===== config.mk =====
export PLATFORM = ihp-sg13g2
export DESIGN_NAME = regfile_read_port
export DESIGN_NICKNAME = d
export VERILOG_FILES = /design/src/rtl/regfile_read_port_pkg.sv /design/src/rtl/regfile_scoreboard.sv /design/src/rtl/regfile_read_port.sv
export SDC_FILE = /design/constraint.sdc
export NUM_CORES = 2
export LEC_CHECK = 0
export BUFFER_PORTS_ARGS = -buffer_cell sg13g2_buf_4
export CAP_MARGIN = 20
export CORE_MARGIN = 20
export CORE_UTILIZATION = 40
export CTS_CLUSTER_DIAMETER = 40
export DETAILED_ROUTE_END_ITERATION = 6
export PLACE_DENSITY_LB_ADDON = 0.25
export SLEW_MARGIN = 20
export SYNTH_ARGS = -nofsm -noshare
export SYNTH_HDL_FRONTEND = slang
export SYNTH_SLANG_ARGS = --single-unit

===== constraint.sdc =====
create_clock -name clk -period 1.7 [get_ports clk]
set_input_delay 0.255 -clock clk [delete_from_list [all_inputs] [get_ports clk]]
set_output_delay 0.255 -clock clk [all_outputs]
set_load 0.005 [all_outputs]

===== src/rtl/regfile_read_port_pkg.sv =====
// Shared definitions for the integer register-file read port.
package regfile_read_port_pkg;

  localparam int XLEN = 32;  // data width
  localparam int NREG = 32;  // architectural registers, x0 hardwired to zero
  localparam int AW   = 5;   // register address width, clog2(NREG)

  typedef logic [AW-1:0] reg_addr_t;

endpackage


===== src/rtl/regfile_scoreboard.sv =====
// Busy-bit scoreboard: one bit per architectural register marking an
// outstanding write. A set from an accepted request wins over a same-cycle
// write-back clear of the same register; flush clears everything.
module regfile_scoreboard
  import regfile_read_port_pkg::*;
(
  input  logic            clk,
  input  logic            rst_n,
  input  logic            flush,
  input  logic            set_en,
  input  reg_addr_t       set_addr,
  input  logic            clr_en,
  input  reg_addr_t       clr_addr,
  output logic [NREG-1:0] busy
);

  // Busy bits; x0 can never be busy because it is never written.
  always_ff @(posedge clk or negedge rst_n) begin
    if (!rst_n) begin
      busy <= '0;
    end else if (flush) begin
      busy <= '0;
    end else begin
      busy[0] <= 1'b0;
      for (int i = 1; i < NREG; i++) begin
        if (set_en && set_addr == reg_addr_t'(i)) begin
          busy[i] <= 1'b1;
        end else if (clr_en && clr_addr == reg_addr_t'(i)) begin
          busy[i] <= 1'b0;
        end
      end
    end
  end

endmodule


===== src/rtl/regfile_read_port.sv =====
// Dual-source operand reader: owns the 32x32 register array and write-back
// port, bypasses same-cycle write-back data, stalls reads of busy registers,
// and returns both operands on a registered valid/ready response channel.
module regfile_read_port
  import regfile_read_port_pkg::*;
(
  input  logic            clk,
  input  logic            rst_n,
  input  logic            flush,
  input  logic            req_valid,
  output logic            req_ready,
  input  logic [AW-1:0]   req_rs1,
  input  logic [AW-1:0]   req_rs2,
  input  logic [AW-1:0]   req_rd,
  input  logic            req_rd_we,
  output logic            rsp_valid,
  input  logic            rsp_ready,
  output logic [XLEN-1:0] rsp_rs1_data,
  output logic [XLEN-1:0] rsp_rs2_data,
  input  logic            wb_enable,
  input  logic [AW-1:0]   wb_addr,
  input  logic [XLEN-1:0] wb_data
);

  logic [XLEN-1:0] regs [NREG];
  logic [NREG-1:0] busy;

  // Write-back to x0 is discarded everywhere, so qualify it once.
  logic wb_we;
  logic hit_rs1, hit_rs2, hit_rd;
  logic clear_rs1, clear_rs2, rd_hazard, hazard;
  logic accept;
  logic rd_set;
  logic [XLEN-1:0] rs1_val, rs2_val;

  assign wb_we   = wb_enable && (wb_addr != '0);
  assign hit_rs1 = wb_we && (wb_addr == req_rs1);
  assign hit_rs2 = wb_we && (wb_addr == req_rs2);
  assign hit_rd  = wb_we && (wb_addr == req_rd);

  // Operand values: x0 reads zero, a matching write-back is bypassed.
  assign rs1_val = (req_rs1 == '0) ? '0 : (hit_rs1 ? wb_data : regs[req_rs1]);
  assign rs2_val = (req_rs2 == '0) ? '0 : (hit_rs2 ? wb_data : regs[req_rs2]);

  // A source is usable if it is x0, not busy, or resolved by this write-back.
  assign clear_rs1 = (req_rs1 == '0) || !busy[req_rs1] || hit_rs1;
  assign clear_rs2 = (req_rs2 == '0) || !busy[req_rs2] || hit_rs2;

  // A second in-flight write to the same destination is not allowed.
  assign rd_hazard = req_rd_we && (req_rd != '0) && busy[req_rd] && !hit_rd;
  assign hazard    = !clear_rs1 || !clear_rs2 || rd_hazard;

  // No req_valid term here, so ready never depends combinationally on valid.
  assign req_ready = !flush && !hazard && (!rsp_valid || rsp_ready);
  assign accept    = req_valid && req_ready;
  assign rd_set    = accept && req_rd_we && (req_rd != '0);

  regfile_scoreboard u_scoreboard (
    .clk      (clk),
    .rst_n    (rst_n),
    .flush    (flush),
    .set_en   (rd_set),
    .set_addr (req_rd),
    .clr_en   (wb_we),
    .clr_addr (wb_addr),
    .busy     (busy)
  );

  // Register array write port; write-back still lands during a flush.
  // NOTE: the array is reset because reads after reset must return zero;
  // this keeps it in flops rather than an inferred RAM macro.
  always_ff @(posedge clk or negedge rst_n) begin
    if (!rst_n) begin
      for (int i = 0; i < NREG; i++) begin
        regs[i] <= '0;
      end
    end else if (wb_we) begin
      regs[wb_addr] <= wb_data;
    end
  end

  // Response register: load on accept, drain on consume, drop on flush.
  // NOTE: non-blocking assignments so every flop samples pre-edge values.
  always_ff @(posedge clk or negedge rst_n) begin
    if (!rst_n) begin
      rsp_valid    <= 1'b0;
      rsp_rs1_data <= '0;
      rsp_rs2_data <= '0;
    end else if (flush) begin
      rsp_valid <= 1'b0;
    end else if (accept) begin
      rsp_valid    <= 1'b1;
      rsp_rs1_data <= rs1_val;
      rsp_rs2_data <= rs2_val;
    end else if (rsp_ready) begin
      rsp_valid <= 1'b0;
    end
  end

endmodule


==> results by group <==
Status
  • Outcome: finished with violations
  • Failing checks: fanout limit, setup timing

Drt
  • Routed len/inst: 50.3 um
  • DRC violations left: 0
  • DRT Pass-1 Iters: 5
  • DR vias/cell: 7.53
  • Final ANT Viol Nets: 0
  • DRT iter0 DRCs: 2424
  • Via count: 41300
  • WL final: 276 mm

Power
  • P_int: 80.7 mW
  • Power share of the combinational group: 0.112
  • Leakage Power: 9420 nW
  • Switch Pwr: 18.4 mW
  • Max VDD drop: 20.3 mV
  • Sw Ratio: 0.186
  • Clock network power share: 0.444
  • Cell area power density: 715 nW/um2
  • Register share of total power: 0.445

Clocking
  • Skew-Pair Late Insertion Delay: 440 ps
  • CTS clk-pin slew, worst paths: 20 ps
  • Number of buffers created by CTS: 310
  • CTS sink count: 1088
  • Root Buffer Master: buf_16
  • H-tree depth: 6
  • CTS tree: built
  • Clk buf depth: 4

Logic synthesis
  • Multiplexer area fraction after synthesis: 0.384
  • Synthesized area per cell: 25.7 um2
  • Synthesized area: 107000 um2
  • XOR/XNOR Fraction of Synth Area: 0.00203
  • Post-synthesis cell type count: 33
  • Largest family of logic cells by synthesized area: multiplexers
  • Synth Flop Type: dfrbpq_1
  • Cells after Synth: 4162
  • Ys Warns: 1
  • Synth Register Bits: 1088
  • Register area share after synthesis: 0.497
  • Post-synthesis simple-gate area fraction: 0.0301
  • Mapped Nets: 4221
  • Complex-gate fraction of the synthesized area: 0.0417

Layout
  • # diodes: 0
  • Area of the multi-input gates: 49100 um2
  • Layout area overhead: 29.5%
  • Fin nets: 5375
  • Register area: 53300 um2
  • Most frequent cells in the layout: 1280 x mux2_1, 1079 x dfrbpq_1, 616 x buf_1
  • Fillers: 13200
  • Most common cell after layout, fill and taps aside: mux2_1
  • Layout cell share with drive strength beyond 1: 0.215

Global routing
  • Initial antenna violation count: 3
  • First-pass GRT wire length: 390 mm
  • Total congestion overflow: 0
  • Total GRT Usage: 0.111
  • Number of global-route vias before repair: 43700
  • Largest net degree at the start of global routing: 17

Setup path
  • Startpoint types: flip-flop
  • CP Data Arrival Time: 1700 ps
  • Critical setup path kind: flip-flop to output pin
  • FF-to-FF setup slack: -230 ps
  • Reg2Reg Depth: 15
  • Critical Path Fanout Max: 4
  • Critical path capture point type: output pin
  • FF-to-FF Start: u_scoreboard.busy[21]
  • Worst EP required: 1440 ps
  • Reg-to-reg endpoint: rsp_rs2_data[31]

Timing
  • Max-fanout violation count: 1
  • Worst Setup Slack, final: -258 ps
  • Setup Viol. Count Final: 97
  • RSZ-0062 raised after global routing: true
  • Final slew viol count: 0
  • Max Fclk: 511 MHz
  • Worst-Margin Slew: 430 ps
  • Final Hold Vio Count: 0
  • Fin Setup TNS: -11030 ps
  • Worst clock skew: 18.9 ps
  • Slew margin rel.: 0.829
  • Period minus WS final: 1960 ps
  • Final period utilization: 1.15

Die
  • Vert. Die Dim: 558 um
  • Site Rows: 136
  • Tap cells: 0
  • Starting density of the core: 0.403
  • Die X: 558 um
  • Full die area: 311000 um2
  • Core ar.: 266000 um2
  • # IOs: 125

Placement
  • GPL Wtd Cong: 0.484
  • Post-DP HPWL: 207 mm
  • Number of port buffers: 124
  • Pre-CTS WS: -354 ps

Hold path
  • Min-Delay Path Class: input port to flip-flop
  • WHS Path Cells: 2
  • Worst Hold Path EP: regs[600]
  • Hold Crit Start: wb_data[24]

Job
  • Max Cap Viol: 0
## worst max path at each step
stage | startpoint | to | cells after the start
6_report | u_scoreboard.busy[21] | req_ready | 9
4_1_cts | u_scoreboard.busy[24] | req_ready | 9
3_3_place_gp | req_rs1[1] | rsp_rs1_data[1] | 13
2_1_floorplan | req_rs2[0] | rsp_rs2_data[2] | 9
5_1_grt | u_scoreboard.busy[11] | req_ready | 9
3_5_place_dp | req_rs1[1] | rsp_rs1_data[1] | 13
## what timing repair did
item                       in CTS  in global routing
pin swaps                      26                 10
hold buffers                   27                  1
setup buffers                   9                  7
gates resized for setup        58                 18
hold endpoints to repair       83                  1
setup endpoints to repair      93                 97
cloned                          0                  0
## logic make-up (layout without fill, tap and decap cells)
| logic type | after synthesis | count (layout) |
|---|---|---|
| muxes | 1751 | 1751 |
| DFF | 1088 | 1088 |
| buffers and inverters | 536 | 1852 |
| AOI/OAI and AO/OA | 408 | 408 |
| and+or+nand+nor | 364 | 364 |
| xor gates and xnor gates | 15 | 15 |
## critical path: stages (launching register included)
cell	delay [ps]
dfrbpq_1	220
buf_1	90
mux4_1	170
nand2b_1	50
and4_1	180
nor3_2	60
a22oi_1	140
buf_1	100
and3_2	160
buf_8	80
## routing by layer
metal / global-route usage / routed length [um] / vias to the layer above
Metal1: - / - / 19700
Metal2: 0.264 / 141000 / 20600
Metal3: 0.186 / 127000 / 947
Metal4: 0.00178 / 7630 / 23
Metal5: 0 / 157 / -
## synthesized netlist by cell type (7+ instances only)
cell type,number,share of area
or2_1,7,0.00059
a22oi_1,62,0.0063
nor2b_1,79,0.0067
mux4_1,471,0.17
mux2_1,1280,0.22
buf_4,24,0.0033
buf_2,191,0.016
dfrbpq_1,1088,0.50
nand3_1,36,0.0030
nor3_1,62,0.0052
xnor2_1,9,0.0012
o21ai_1,191,0.016
nand2_1,29,0.0020
nor2_1,65,0.0044
nand2b_1,57,0.0048
buf_1,295,0.020
buf_8,17,0.0037
a221oi_1,84,0.011
a21o_1,56,0.0066
inv_1,7,0.00036
a21oi_1,15,0.0013
## per-stage QoR
stage	area [um2]	total power, mW	hold slack (ps)	cells	util
3_3_place_gp	120000	54.9	282	4967	0.451
4_1_cts	139000	99.0	0.351	5476	0.522
6_report	139000	99.1	73.5	5478	0.522
2_1_floorplan	107000	50.4	272	4162	-
5_1_grt	139000	101	4.46	5478	0.522
3_5_place_dp	120000	55.1	288	4967	0.451
## power groups by stage
stage	Sequential [mW]	Combinational [mW]	Clock, mW
after detailed placement	44.2	10.8	0
after global routing	44.5	11.8	45.1
after floorplan	43.1	7.35	0
after CTS	44.0	11.1	43.9
after global placement	44.1	10.8	0
final	44.1	11.1	44.0
## final cells by class
cell class / count / share of cell area
multi-input cells: 2538 / 0.354
clock buffers: 396 / 0.123
flip-flops and latches: 1088 / 0.384
clock inverters: 78 / 0.00404
repair buffers: 1371 / 0.134
inverters: 7 / 0.000275
## sequential cells by signal, indices dropped and copies added (netlist names)
signal,flops
rsp_rs2_data,32
regs,992
rsp_valid,1
rsp_rs1_data,32
u_scoreboard.busy,31
(Power assumes the default switching activity.)
